File: config.mk
export PLATFORM = asap7
export DESIGN_NAME = sort_mem_responder
export DESIGN_NICKNAME = d
export VERILOG_FILES = /design/src/rtl/sort_pkg.sv /design/src/rtl/sort_mem_array.sv /design/src/rtl/sort_mem_responder.sv
export SDC_FILE = /design/constraint.sdc
export NUM_CORES = 1
export LEC_CHECK = 0
export ABC_AREA = 1
export BUFFER_PORTS_ARGS = -buffer_cell BUFx2_ASAP7_75t_R
export CORE_MARGIN = 1.2
export CORE_UTILIZATION = 62
export CORNER = BC
export DETAILED_ROUTE_END_ITERATION = 6
export PLACE_DENSITY_LB_ADDON = 0.25
export SLEW_MARGIN = 20
export SYNTH_ARGS = -nofsm -noshare
export SYNTH_HDL_FRONTEND = slang
export SYNTH_SLANG_ARGS = --single-unit
File: constraint.sdc
# times in ps, capacitances in fF
create_clock -name clk -period 240 [get_ports clk]
set_input_delay 0 -clock clk [delete_from_list [all_inputs] [get_ports clk]]
set_output_delay 0 -clock clk [all_outputs]
set_load 1 [all_outputs]
File: src/rtl/sort_pkg.sv
// Types and response encodings shared by the sort controller and its memory responder.
package sort_pkg;

    typedef enum logic {
        RD_IDLE,
        RD_RESP
    } rd_state_t;

    typedef enum logic [1:0] {
        WR_COLLECT,
        WR_COMMIT,
        WR_RESP
    } wr_state_t;

    localparam logic RESP_OKAY = 1'b0;
    localparam logic RESP_ERR  = 1'b1;

endpackage

File: src/rtl/sort_mem_array.sv
// DEPTH-word register file with one synchronous write port and two combinational
// read ports; out-of-range reads return 0 and out-of-range writes are dropped.
module sort_mem_array #(
    parameter int ADDR_WDTH = 4,
    parameter int DATA_WDTH = 32,
    parameter int DEPTH     = 10
) (
    input  logic                 clk,
    input  logic                 we_i,
    input  logic [ADDR_WDTH-1:0] waddr_i,
    input  logic [DATA_WDTH-1:0] wdata_i,
    input  logic [ADDR_WDTH-1:0] raddr_a_i,
    output logic [DATA_WDTH-1:0] rdata_a_o,
    input  logic [ADDR_WDTH-1:0] raddr_b_i,
    output logic [DATA_WDTH-1:0] rdata_b_o
);

    localparam logic [ADDR_WDTH:0] DEPTH_L = (ADDR_WDTH + 1)'(DEPTH);

    function automatic logic in_range(input logic [ADDR_WDTH-1:0] a);
        return {1'b0, a} < DEPTH_L;
    endfunction

    logic [DATA_WDTH-1:0] mem_q [DEPTH];

    // No reset: contents survive a controller reset by design.
    always_ff @(posedge clk) begin
        if (we_i && in_range(waddr_i)) begin
            mem_q[waddr_i] <= wdata_i;
        end
    end

    always_comb begin
        rdata_a_o = '0;
        rdata_b_o = '0;
        if (in_range(raddr_a_i)) rdata_a_o = mem_q[raddr_a_i];
        if (in_range(raddr_b_i)) rdata_b_o = mem_q[raddr_b_i];
    end

endmodule

File: src/rtl/sort_mem_responder.sv
// Memory-side AXI-lite-style responder for the sort engine: AR/R read FSM,
// AW/W/B write FSM, backdoor load with priority over commits, and a debug read port.
module sort_mem_responder
    import sort_pkg::*;
#(
    parameter int ADDR_WDTH = 4,
    parameter int DATA_WDTH = 32,
    parameter int RESP_WDTH = 1,
    parameter int DEPTH     = 10
) (
    input  logic                 clk,
    input  logic                 rst,
    input  logic                 ar_valid,
    output logic                 ar_ready,
    input  logic [ADDR_WDTH-1:0] ar_addr,
    output logic                 r_valid,
    input  logic                 r_ready,
    output logic [DATA_WDTH-1:0] r_data,
    output logic [RESP_WDTH-1:0] r_resp,
    input  logic                 aw_valid,
    output logic                 aw_ready,
    input  logic [ADDR_WDTH-1:0] aw_addr,
    input  logic                 w_valid,
    output logic                 w_ready,
    input  logic [DATA_WDTH-1:0] w_data,
    output logic                 b_valid,
    input  logic                 b_ready,
    output logic [RESP_WDTH-1:0] b_resp,
    input  logic                 ld_en,
    input  logic [ADDR_WDTH-1:0] ld_addr,
    input  logic [DATA_WDTH-1:0] ld_data,
    input  logic [ADDR_WDTH-1:0] dbg_addr,
    output logic [DATA_WDTH-1:0] dbg_data
);

    localparam logic [ADDR_WDTH:0] DEPTH_L = (ADDR_WDTH + 1)'(DEPTH);

    function automatic logic in_range(input logic [ADDR_WDTH-1:0] a);
        return {1'b0, a} < DEPTH_L;
    endfunction

    rd_state_t            rd_state_q, rd_state_d;
    logic                 ar_ready_q, ar_ready_d;
    logic                 r_valid_q,  r_valid_d;
    logic [DATA_WDTH-1:0] r_data_q,   r_data_d;
    logic [RESP_WDTH-1:0] r_resp_q,   r_resp_d;

    wr_state_t            wr_state_q, wr_state_d;
    logic                 aw_have_q,  aw_have_d;
    logic                 w_have_q,   w_have_d;
    logic [ADDR_WDTH-1:0] aw_addr_q,  aw_addr_d;
    logic [DATA_WDTH-1:0] w_data_q,   w_data_d;
    logic                 aw_ready_q, aw_ready_d;
    logic                 w_ready_q,  w_ready_d;
    logic                 b_valid_q,  b_valid_d;
    logic [RESP_WDTH-1:0] b_resp_q,   b_resp_d;

    logic                 ar_hs, r_hs, aw_hs, w_hs, b_hs;
    logic                 commit;
    logic                 mem_we;
    logic [ADDR_WDTH-1:0] mem_waddr;
    logic [DATA_WDTH-1:0] mem_wdata;
    logic [DATA_WDTH-1:0] mem_rdata;

    assign ar_hs = ar_valid && ar_ready_q;
    assign r_hs  = r_valid_q && r_ready;
    assign aw_hs = aw_valid && aw_ready_q;
    assign w_hs  = w_valid && w_ready_q;
    assign b_hs  = b_valid_q && b_ready;

    // A load owns the single write port; a pending commit waits one cycle behind it.
    assign commit    = (wr_state_q == WR_COMMIT) && !ld_en;
    assign mem_we    = ld_en || (commit && in_range(aw_addr_q));
    assign mem_waddr = ld_en ? ld_addr : aw_addr_q;
    assign mem_wdata = ld_en ? ld_data : w_data_q;

    sort_mem_array #(
        .ADDR_WDTH (ADDR_WDTH),
        .DATA_WDTH (DATA_WDTH),
        .DEPTH     (DEPTH)
    ) u_array (
        .clk       (clk),
        .we_i      (mem_we),
        .waddr_i   (mem_waddr),
        .wdata_i   (mem_wdata),
        .raddr_a_i (ar_addr),
        .rdata_a_o (mem_rdata),
        .raddr_b_i (dbg_addr),
        .rdata_b_o (dbg_data)
    );

    // Read FSM. The array read is pre-edge, so a same-cycle commit is not visible.
    always_comb begin
        rd_state_d = rd_state_q;
        r_data_d   = r_data_q;
        r_resp_d   = r_resp_q;
        case (rd_state_q)
            RD_IDLE: begin
                if (ar_hs) begin
                    rd_state_d = RD_RESP;
                    r_data_d   = mem_rdata;
                    r_resp_d   = in_range(ar_addr) ? RESP_WDTH'(RESP_OKAY) : RESP_WDTH'(RESP_ERR);
                end
            end
            RD_RESP: begin
                if (r_hs) rd_state_d = RD_IDLE;
            end
            default: rd_state_d = RD_IDLE;
        endcase
        ar_ready_d = (rd_state_d == RD_IDLE);
        r_valid_d  = (rd_state_d == RD_RESP);
    end

    // Write FSM
    always_comb begin
        wr_state_d = wr_state_q;
        aw_have_d  = aw_have_q;
        w_have_d   = w_have_q;
        aw_addr_d  = aw_addr_q;
        w_data_d   = w_data_q;
        b_resp_d   = b_resp_q;
        case (wr_state_q)
            WR_COLLECT: begin
                if (aw_hs) begin
                    aw_have_d = 1'b1;
                    aw_addr_d = aw_addr;
                end
                if (w_hs) begin
                    w_have_d = 1'b1;
                    w_data_d = w_data;
                end
                if (aw_have_d && w_have_d) wr_state_d = WR_COMMIT;
            end
            WR_COMMIT: begin
                if (commit) begin
                    wr_state_d = WR_RESP;
                    b_resp_d   = in_range(aw_addr_q) ? RESP_WDTH'(RESP_OKAY) : RESP_WDTH'(RESP_ERR);
                end
            end
            WR_RESP: begin
                if (b_hs) begin
                    aw_have_d  = 1'b0;
                    w_have_d   = 1'b0;
                    wr_state_d = WR_COLLECT;
                end
            end
            default: wr_state_d = WR_COLLECT;
        endcase
        aw_ready_d = (wr_state_d == WR_COLLECT) && !aw_have_d;
        w_ready_d  = (wr_state_d == WR_COLLECT) && !w_have_d;
        b_valid_d  = (wr_state_d == WR_RESP);
    end

    always_ff @(posedge clk) begin
        if (rst) begin
            rd_state_q <= RD_IDLE;
            ar_ready_q <= 1'b0;
            r_valid_q  <= 1'b0;
            r_data_q   <= '0;
            r_resp_q   <= '0;
            wr_state_q <= WR_COLLECT;
            aw_have_q  <= 1'b0;
            w_have_q   <= 1'b0;
            aw_addr_q  <= '0;
            w_data_q   <= '0;
            aw_ready_q <= 1'b0;
            w_ready_q  <= 1'b0;
            b_valid_q  <= 1'b0;
            b_resp_q   <= '0;
        end else begin
            rd_state_q <= rd_state_d;
            ar_ready_q <= ar_ready_d;
            r_valid_q  <= r_valid_d;
            r_data_q   <= r_data_d;
            r_resp_q   <= r_resp_d;
            wr_state_q <= wr_state_d;
            aw_have_q  <= aw_have_d;
            w_have_q   <= w_have_d;
            aw_addr_q  <= aw_addr_d;
            w_data_q   <= w_data_d;
            aw_ready_q <= aw_ready_d;
            w_ready_q  <= w_ready_d;
            b_valid_q  <= b_valid_d;
            b_resp_q   <= b_resp_d;
        end
    end

    assign ar_ready = ar_ready_q;
    assign r_valid  = r_valid_q;
    assign r_data   = r_data_q;
    assign r_resp   = r_resp_q;
    assign aw_ready = aw_ready_q;
    assign w_ready  = w_ready_q;
    assign b_valid  = b_valid_q;
    assign b_resp   = b_resp_q;

endmodule

==> flow_metrics.env, run 1 <==
export IMPL_outcome="finished clean"
export IMPL_fin_crit_sh_pct=98.6
export IMPL_cp_end_kind="flip-flop"
export IMPL_r2r_slack_ps=3
export IMPL_path_delay_family="buffers and inverters"
export IMPL_worstPathRequired_ps=300
export IMPL_area_growth_pct=11.6
export IMPL_grt_max_degree=66
export IMPL_syn_area_um2=374
export IMPL_max_slew_margin_pct=42.1
export IMPL_setup_violations=0
export IMPL_num_rows=90
export IMPL_synth_ff_type="DFFHQNx1"
export IMPL_critPathLaunch="wr_state_q[1]"
export IMPL_drt_initial_drc_count=447
export IMPL_cap_viol_max_count=0
export IMPL_synthDistinctLibCells=29
export IMPL_ys_seq_elements=398
export IMPL_die_w_um=27.0
export IMPL_totalWireLength_um=10700
export IMPL_h_tree_depth=1
export IMPL_design_portCount=159
export IMPL_cts_root_buf="BUFx8"
export IMPL_ff2ff_path_depth=9
export IMPL_fin_area_um2=418
export IMPL_cts_tree="built"
export IMPL_hold_class="in2reg"
export IMPL_clock_sinks=398
export IMPL_drtPass1Iterations=4
export IMPL_wl_per_cell_um=2.89
export IMPL_drc=0
export IMPL_setup_tns_ps=0
export IMPL_cts_buffer_depth=3
export IMPL_worstSetupEndpoint="u_array.mem_q[9][14]"
export IMPL_ant_nets=0
export IMPL_crit_buf_inv=4
export IMPL_nets=3583
export IMPL_syn_nets=3214
export IMPL_insertion_delay_ps=74
export IMPL_dp_hpwl_um=6780
export IMPL_critPathKind="reg2reg"
export IMPL_crit_chain="INVx3 > NOR2x2 > INVx1 > OAI21x1 > BUFx3 > NAND3x2 > BUFx24 > NOR3x1 > NOR2x1"
export IMPL_ir_drop_mv=8.89
export IMPL_gp_congestion=0.590
export IMPL_grt_overflow=0
export IMPL_drive_above_1_share_pct=24.8
export IMPL_path_max_fanout=64
export IMPL_cts_buffers=22
export IMPL_arrival_ps=297
export IMPL_critical_path_max_stage_delay_ps=48
export IMPL_rsz0062_at_grt="false"
export IMPL_cp_depth=9
export IMPL_cpMaxStageDelayCell="DFFHQNx2"
export IMPL_syn_inst=3126
export IMPL_grt_pass1_vias=26900
export IMPL_r2r_end="u_array.mem_q[9][14]"
export IMPL_ys_warn_count=1
export IMPL_hold_viol=0
export IMPL_grt_pass1_wl_um=15600
export IMPL_placed_area_um2=385
export IMPL_p_total_mw=10.2
export IMPL_powerDensity_nw_per_um2=24500
export IMPL_via_per_inst=8.25
export IMPL_skew_ps=6.93
export IMPL_async_flop_share_pct=0
export IMPL_fmaxAchievable_mhz=4230
export IMPL_yosysSeqAreaShare_pct=31.0
export IMPL_startpoint_type="flip-flop"
export IMPL_clkTransAtPathRegs_ps=18
export IMPL_power_leakage_nw=242
export IMPL_mostFrequentLayoutCells="OAI21x1, BUFx2, INVx1, DFFHQNx1, NAND2x1"
export IMPL_drv_slew=0
export IMPL_initial_core_util_pct=62.8
export IMPL_port_buffer_count=158
export IMPL_r2r_start="wr_state_q[1]"
export IMPL_die_h_um=27.0
export IMPL_antenna_cells=0
export IMPL_finalCriticalPeriod_ps=237
export IMPL_coreArea_um2=596
export IMPL_syn_area_per_cell_um2=0.120
export IMPL_grt_util_all_layers_pct=17.1
export IMPL_worst_pin_slew_ps=185
export IMPL_layout_commonest_cell="OAI21x1"
export IMPL_vias=30400
export IMPL_die_area_um2=727
layer usage:
layer / wire length (um) / up-vias / track usage, % / part of all wire, %
M1: - / 10900 / - / -
M2: 3390 / 16500 / 39.7 / 32
M3: 5240 / 2784 / 35.8 / 49
M4: 1800 / 217 / 5.22 / 17
M5: 234 / 8 / 2.34 / 2.2
M6: 10 / 0 / 0 / 0.094
M7: 0 / - / 0 / 0
flip-flops by register name (all words and copies together) (netlist names):
name	flops
aw_have_q	1
w_have_q	1
ar_ready	1
aw_addr_q	4
aw_ready	1
w_ready	1
wr_state_q	2
u_array.mem_q	320
w_data_q	32
r_data	32
r_resp	1
r_valid	1
b_resp	1
cell type report:
class	count	area, um2
clock buffer	37	9.67
clock inverter	3	0.248
fill	2936	178
inverter	421	18.7
multi-input combinational	2023	216
sequential	398	116
tap	180	5.25
timing repair buffer	629	51.9
worst min path at each step:
stage,startpoint,end,depth (start not counted)
after floorplan,r_ready,ar_ready,2
after global placement,aw_addr[2],aw_addr_q[2],2
after detailed placement,aw_addr[2],aw_addr_q[2],2
after CTS,ld_data[26],u_array.mem_q[8][26],8
after global routing,ld_data[30],u_array.mem_q[3][30],7
final,ld_data[18],u_array.mem_q[4][18],7
cell usage after synthesis, types with 49 or more instances:
cell	number	area share (%)
INVx1	412	4.8
NAND3x1	55	2.4
BUFx2	181	3.5
AO21x1	291	6.8
OAI21x1	634	20
NOR2x1	234	5.5
BUFx3	70	1.6
AOI21x1	165	5.1
OA211x2	63	2.0
DFFHQNx1	398	31
NOR3x1	66	2.8
NAND2x1	355	8.3
OA21x2	66	1.8
AND2x2	49	1.1
stage by stage:
| stage | utilization [%] | hold slack [ps] | cells | setup slack (ps) |
|---|---|---|---|---|
| global route | 70.1 | 2.36 | 3691 | 2.97 |
| finish | 70.1 | 2.70 | 3691 | 3.37 |
| floorplan | - | 4.89 | 3126 | 35.2 |
| global placement | 64.6 | 17.3 | 3332 | 19.7 |
| CTS | 70.1 | 0.120 | 3689 | 10.6 |
| detailed placement | 64.6 | 17.2 | 3332 | 15.5 |
worst reg2reg max path, stage delays in order, from the launching register on:
cell      delay, ps
DFFHQNx2         48
INVx3            13
NOR2x2           12
INVx1            11
OAI21x1           8
BUFx3            24
NAND3x2          20
BUFx24           31
NOR3x1           47
NOR2x1           11
power breakdown:
group	total (mW)	internal, mW	switching [mW]
logic	3.83	1.45	2.38
clock network	2.07	1.13	0.936
registers	4.33	3.83	0.505
timing repair:
action | in CTS | in global routing
setup buffers | 0 | 2
gates resized for setup | 0 | 1
endpoints found under the setup margin | 0 | 13
endpoints found under the hold margin | 396 | 0
hold buffers | 317 | 0
cells by family after synthesis:
family,after synthesis,synth area share (%)
AO/OA/AOI/OAI,1252,37.0
AND/OR/NAND/NOR,771,20.6
buffers and inverters,705,11.4
flip-flops,398,31.0
Note: power is estimated with default switching activity, not from simulation.
==> run 2: changes to the inputs <==
SETUP_SLACK_MARGIN = 10.0   (was unset)
==> run 2 against run 1 <==
Effect of this change: the run now ends with hold timing, setup timing unresolved; non-clock buffer count increased by 4; sequential cell count stayed put; cell count up 0.11%; clock power about the same.
==> flow_metrics.env, run 2 (same netlist as run 1, synthesis figures left out) <==
export IMPL_outcome="finished, violations left"
export IMPL_violations="hold timing, setup timing"
export IMPL_fmaxAchievable_mhz=4080
export IMPL_cp_end_kind="flip-flop"
export IMPL_grt_util_all_layers_pct=17.1
export IMPL_power_leakage_nw=243
export IMPL_fin_crit_sh_pct=102
export IMPL_grt_pass1_vias=26900
export IMPL_max_slew_margin_pct=29.5
export IMPL_switchingPower_mw=3.83
export IMPL_die_h_um=27.0
export IMPL_m4_usage_pct=5.22
export IMPL_whs_path_depth=8
export IMPL_startpoint_type="flip-flop"
export IMPL_worst_pin_slew_ps=226
export IMPL_drv_slew=0
export IMPL_nets=3587
export IMPL_fin_area_um2=419
export IMPL_ff2ff_path_depth=9
export IMPL_vias=30400
export IMPL_r2r_end="u_array.mem_q[8][5]"
export IMPL_drt_initial_drc_count=538
export IMPL_r2r_slack_ps=-5
export IMPL_grt_use_m2_pct=39.7
export IMPL_ir_drop_mv=8.89
export IMPL_via_per_inst=8.22
export IMPL_pwr_share_clk_pct=20.2
export IMPL_fin_ws_ps=-5.34
export IMPL_skew_ps=8.04
export IMPL_antenna_cells=0
export IMPL_hold_viol=5
export IMPL_initial_core_util_pct=62.8
export IMPL_h_tree_depth=1
export IMPL_grt_pass1_wl_um=15600
export IMPL_top_usage_layer="M2"
export IMPL_arrival_ps=307
export IMPL_area_growth_pct=12.0
export IMPL_p_comb_share_pct=37.6
export IMPL_r2r_start="wr_state_q[1]"
export IMPL_min_delay_start="ld_data[8]"
export IMPL_finalCoreUtilization_pct=70.4
export IMPL_holdWs_ps=-2.25
export IMPL_worstPathRequired_ps=301
export IMPL_design_portCount=159
export IMPL_drc=0
export IMPL_grt_overflow=0
export IMPL_p_sw_share_pct=37.4
export IMPL_top_register="u_array.mem_q"
export IMPL_port_buffer_count=158
export IMPL_p_total_mw=10.3
export IMPL_cts_tree="built"
export IMPL_insertion_delay_ps=74
export IMPL_grt_util_m3_pct=35.8
export IMPL_cap_viol_max_count=0
export IMPL_finalCriticalPeriod_ps=245
export IMPL_placed_area_um2=385
export IMPL_clock_sinks=398
export IMPL_die_w_um=27.0
export IMPL_powerDensity_nw_per_um2=24400
export IMPL_power_frac_seq_pct=42.2
export IMPL_drtPass1Iterations=4
export IMPL_num_rows=90
export IMPL_clkTransAtPathRegs_ps=24
export IMPL_layout_commonest_cell="OAI21x1"
export IMPL_die_area_um2=727
export IMPL_rsz0062_at_grt="true"
export IMPL_grt_max_degree=66
export IMPL_largest_register_ffs=320
export IMPL_setup_tns_ps=-22.0
export IMPL_gp_congestion=0.590
export IMPL_cts_buffer_depth=3
export IMPL_min_to="u_array.mem_q[8][8]"
export IMPL_critPathKind="reg2reg"
export IMPL_setup_violations=7
export IMPL_mostFrequentLayoutCells="OAI21x1, BUFx2, INVx1, DFFHQNx1, NAND2x1"
export IMPL_hold_class="in2reg"
export IMPL_totalWireLength_um=10700
export IMPL_dp_hpwl_um=6780
export IMPL_cts_root_buf="BUFx8"
export IMPL_ant_nets=0
export IMPL_cts_buffers=22
export IMPL_coreArea_um2=596
export IMPL_wl_per_cell_um=2.90
export IMPL_drive_above_1_share_pct=25.1
export IMPL_path_max_fanout=32
export IMPL_p_int_mw=6.42
-- run 2: changes by cell type in the layout (fill, tap and decap cells not counted), sizes merged --
cell	previous run	this run
BUF	666	670
-- run 2: routing by layer --
metal	up-vias	part of all wire [%]	wire [um]
M7	-	0	0
M6	0	0.028	3
M5	2	2.2	236
M4	226	17	1820
M3	2791	49	5260
M2	16500	32	3390
M1	10900	-	-
-- run 2: area by class of cell --
type	count	area [um2]
clock inverters	3	0.248
well taps	180	5.25
fillers	2922	176
repair buffers	633	52.7
clock buffers	37	9.67
inverters	421	18.7
flip-flops and latches	398	116
multi-input cells	2023	217
-- run 2: power by group through the flow --
stage	Sequential, mW	Clock (mW)	Combinational [mW]
3_3_place_gp	4.40	0	3.58
6_report	4.33	2.07	3.85
3_5_place_dp	4.41	0	3.65
5_1_grt	4.37	2.12	4.01
4_1_cts	4.33	2.06	3.78
2_1_floorplan	4.36	0	3.22
-- run 2: what timing repair did --
item | CTS | global route
gates resized for setup | 0 | 12
hold buffers | 316 | 0
endpoints found under the hold margin | 396 | 0
setup endpoints to repair | 0 | 234
setup buffers | 0 | 6
-- run 2: worst max-delay path by stage --
stage | slack [ps] | end | from
floorplan | 35 | u_array.mem_q[6][10] | wr_state_q[1]
global placement | 20 | u_array.mem_q[2][27] | wr_state_q[1]
detailed placement | 15 | u_array.mem_q[2][30] | wr_state_q[1]
CTS | 14 | dbg_data[29] | u_array.mem_q[1][29]
global route | -8 | u_array.mem_q[8][2] | wr_state_q[1]
finish | -5 | u_array.mem_q[8][5] | wr_state_q[1]
-- run 2: per-stage QoR --
step / std cells / setup slack, ps
floorplan: 3126 / 35.2
global placement: 3332 / 19.7
detailed placement: 3332 / 15.5
CTS: 3688 / 14.0
global route: 3695 / -8.10
finish: 3695 / -5.34
-- run 2: critical path, cell delays in order (launching register included) --
cell and delay, ps:
DFFHQNx2 48, INVx3 13, NOR2x2 11, INVx1 11, OAI21x1 9, BUFx4f 21
NAND3x2 22, BUFx24 24, NOR3x1 23, NOR2x1 10
==> run 3: changes to the inputs <==
BUFFER_PORTS_ARGS = unset   (was -buffer_cell BUFx2_ASAP7_75t_R)
CORE_UTILIZATION = 35   (was 62)
DONT_BUFFER_PORTS = 1   (was unset)
==> run 3 against run 2 <==
Effect of this change: the flow finishes with violations (setup timing); sequential cell count did not move; first-iteration DRC count decreased by 16%; maximum frequency decreased by 9.8%; total power increased by 0.44%; die area is 69% higher; register-to-register slack better by 19 ps; non-clock buffer count rose by 5; worst setup slack got worse by 27 ps; sequential power hardly changed; global-route usage decreased by 5.8 points; core utilization fell by 30 points; largest cell class unchanged; critical path depth fell by 2.
==> flow_metrics.env, run 3 (same netlist as run 1, synthesis figures left out) <==
export IMPL_skew_ps=8.13
export IMPL_area_growth_pct=13.7
export IMPL_post_place_ws_ps=6.13
export IMPL_dp_cells=3256
export IMPL_clkTransAtPathRegs_ps=13
export IMPL_via_per_inst=7.78
export IMPL_grt_max_degree=194
export IMPL_antenna_cells=0
export IMPL_drt_initial_drc_count=454
export IMPL_power_leakage_nw=249
export IMPL_p_total_mw=10.3
export IMPL_layout_commonest_cell="OAI21x1"
export IMPL_top_register="u_array.mem_q"
export IMPL_path_max_fanout=110
export IMPL_dp_hpwl_um=7010
export IMPL_cts_tree="built"
export IMPL_grt_util_m3_pct=20.9
export IMPL_top_usage_layer="M2"
export IMPL_instances_no_fill=3824
export IMPL_cts_buffers=25
export IMPL_m4_usage_pct=4.20
export IMPL_gp_congestion=0.560
export IMPL_h_tree_depth=1
export IMPL_wl_per_cell_um=3.15
export IMPL_cap_viol_max_count=0
export IMPL_drtPass1Iterations=4
export IMPL_hold_class="in2reg"
export IMPL_hold_viol=0
export IMPL_drv_slew=0
export IMPL_largest_register_ffs=320
export IMPL_num_rows=120
export IMPL_die_area_um2=1230
export IMPL_fin_crit_sh_pct=113
export IMPL_port_buffer_count=0
export IMPL_design_portCount=159
export IMPL_drc=0
export IMPL_vias=29700
export IMPL_startpoint_type="input pin"
export IMPL_max_slew_margin_pct=0.224
export IMPL_outcome="finished, violations left"
export IMPL_cp_end_kind="output pin"
export IMPL_cts_root_buf="BUFx8"
export IMPL_die_h_um=35.1
export IMPL_cts_buffer_depth=3
export IMPL_fin_ws_ps=-32.0
export IMPL_die_w_um=35.1
export IMPL_worstPathRequired_ps=240
export IMPL_grt_overflow=0
export IMPL_grt_use_m2_pct=28.8
export IMPL_drive_above_1_share_pct=25.2
export IMPL_critPathKind="in2out"
export IMPL_grt_pass1_vias=25000
export IMPL_ir_drop_mv=8.74
export IMPL_finalCriticalPeriod_ps=272
export IMPL_rsz0062_at_grt="true"
export IMPL_clock_sinks=398
export IMPL_fmaxAchievable_mhz=3680
export IMPL_arrival_ps=272
export IMPL_grt_util_all_layers_pct=11.3
export IMPL_coreArea_um2=1060
export IMPL_totalWireLength_um=12000
export IMPL_worst_pin_slew_ps=319
export IMPL_mostFrequentLayoutCells="OAI21x1, BUFx2, INVx1, DFFHQNx1, NAND2x1"
export IMPL_insertion_delay_ps=75
export IMPL_initial_core_util_pct=35.4
export IMPL_nets=3595
export IMPL_setup_violations=33
export IMPL_finalCoreUtilization_pct=40.3
export IMPL_grt_pass1_wl_um=16700
export IMPL_violations="setup timing"
export IMPL_ant_nets=0
export IMPL_powerDensity_nw_per_um2=24200
export IMPL_setup_tns_ps=-588
## run 3: changes by cell type in the layout (fill, tap and decap cells not counted), moves of 3 or more
cell     before  now
NOR3x1       59   66
BUFx2       476  507
BUFx10        0    3
BUFx12f       0    5
BUFx6f       60   52
BUFx16f      21   25
NOR3x2        7    0
BUFx3        97   60
BUFx4f        5   13
## run 3: path summary, 6_finish.rpt
kind	start	end	slack, ps	cells past startpoint
min reg2reg	u_array.mem_q[3][19]	u_array.mem_q[3][19]	45	3
min	rst	r_data[31]	6	6
max reg2reg	wr_state_q[1]	u_array.mem_q[6][25]	13	10
max	dbg_addr[0]	dbg_data[29]	-32	7
## run 3: what timing repair did
action                                  CTS  global route
pin swaps                                 0            19
gates cloned                              0             4
endpoints found under the hold margin   398            13
setup buffers                             1            11
endpoints found under the setup margin   56           235
hold buffers                            501             4
## run 3: area by class of cell
cell class,instances,area [um2]
fillers,4986,631
multi-input cells,2023,216
flip-flops and latches,398,116
repair buffers,638,55.4
inverters,421,18.8
clock buffers,40,9.87
well taps,301,8.78
clock inverters,3,0.496
## run 3: stage by stage
stage / area, um2 / hold slack (ps)
final: 425 / 6.44
after global routing: 425 / 3.69
after CTS: 421 / 0.668
after detailed placement: 374 / 4.52
after global placement: 374 / 4.55
after floorplan: 374 / 4.89
## run 3: worst max-delay path: stages
cell	delay, ps
BUFx24	19
BUFx12f	56
NAND2x1	18
OA211x2	22
NOR2x1	9
OAI21x1	9
AOI21x1	20
## run 3: per-layer routing
layer	wire length, um	vias up
M1	-	10900
M5	220	0
M3	5290	1930
M7	0	-
M2	4940	16800
M6	0	0
M4	1580	138
## run 3: power breakdown
part           internal, mW  switching (mW)  total, mW
sequential             3.83           0.494       4.32
clock                  1.14           0.987       2.13
combinational          1.49            2.35       3.84
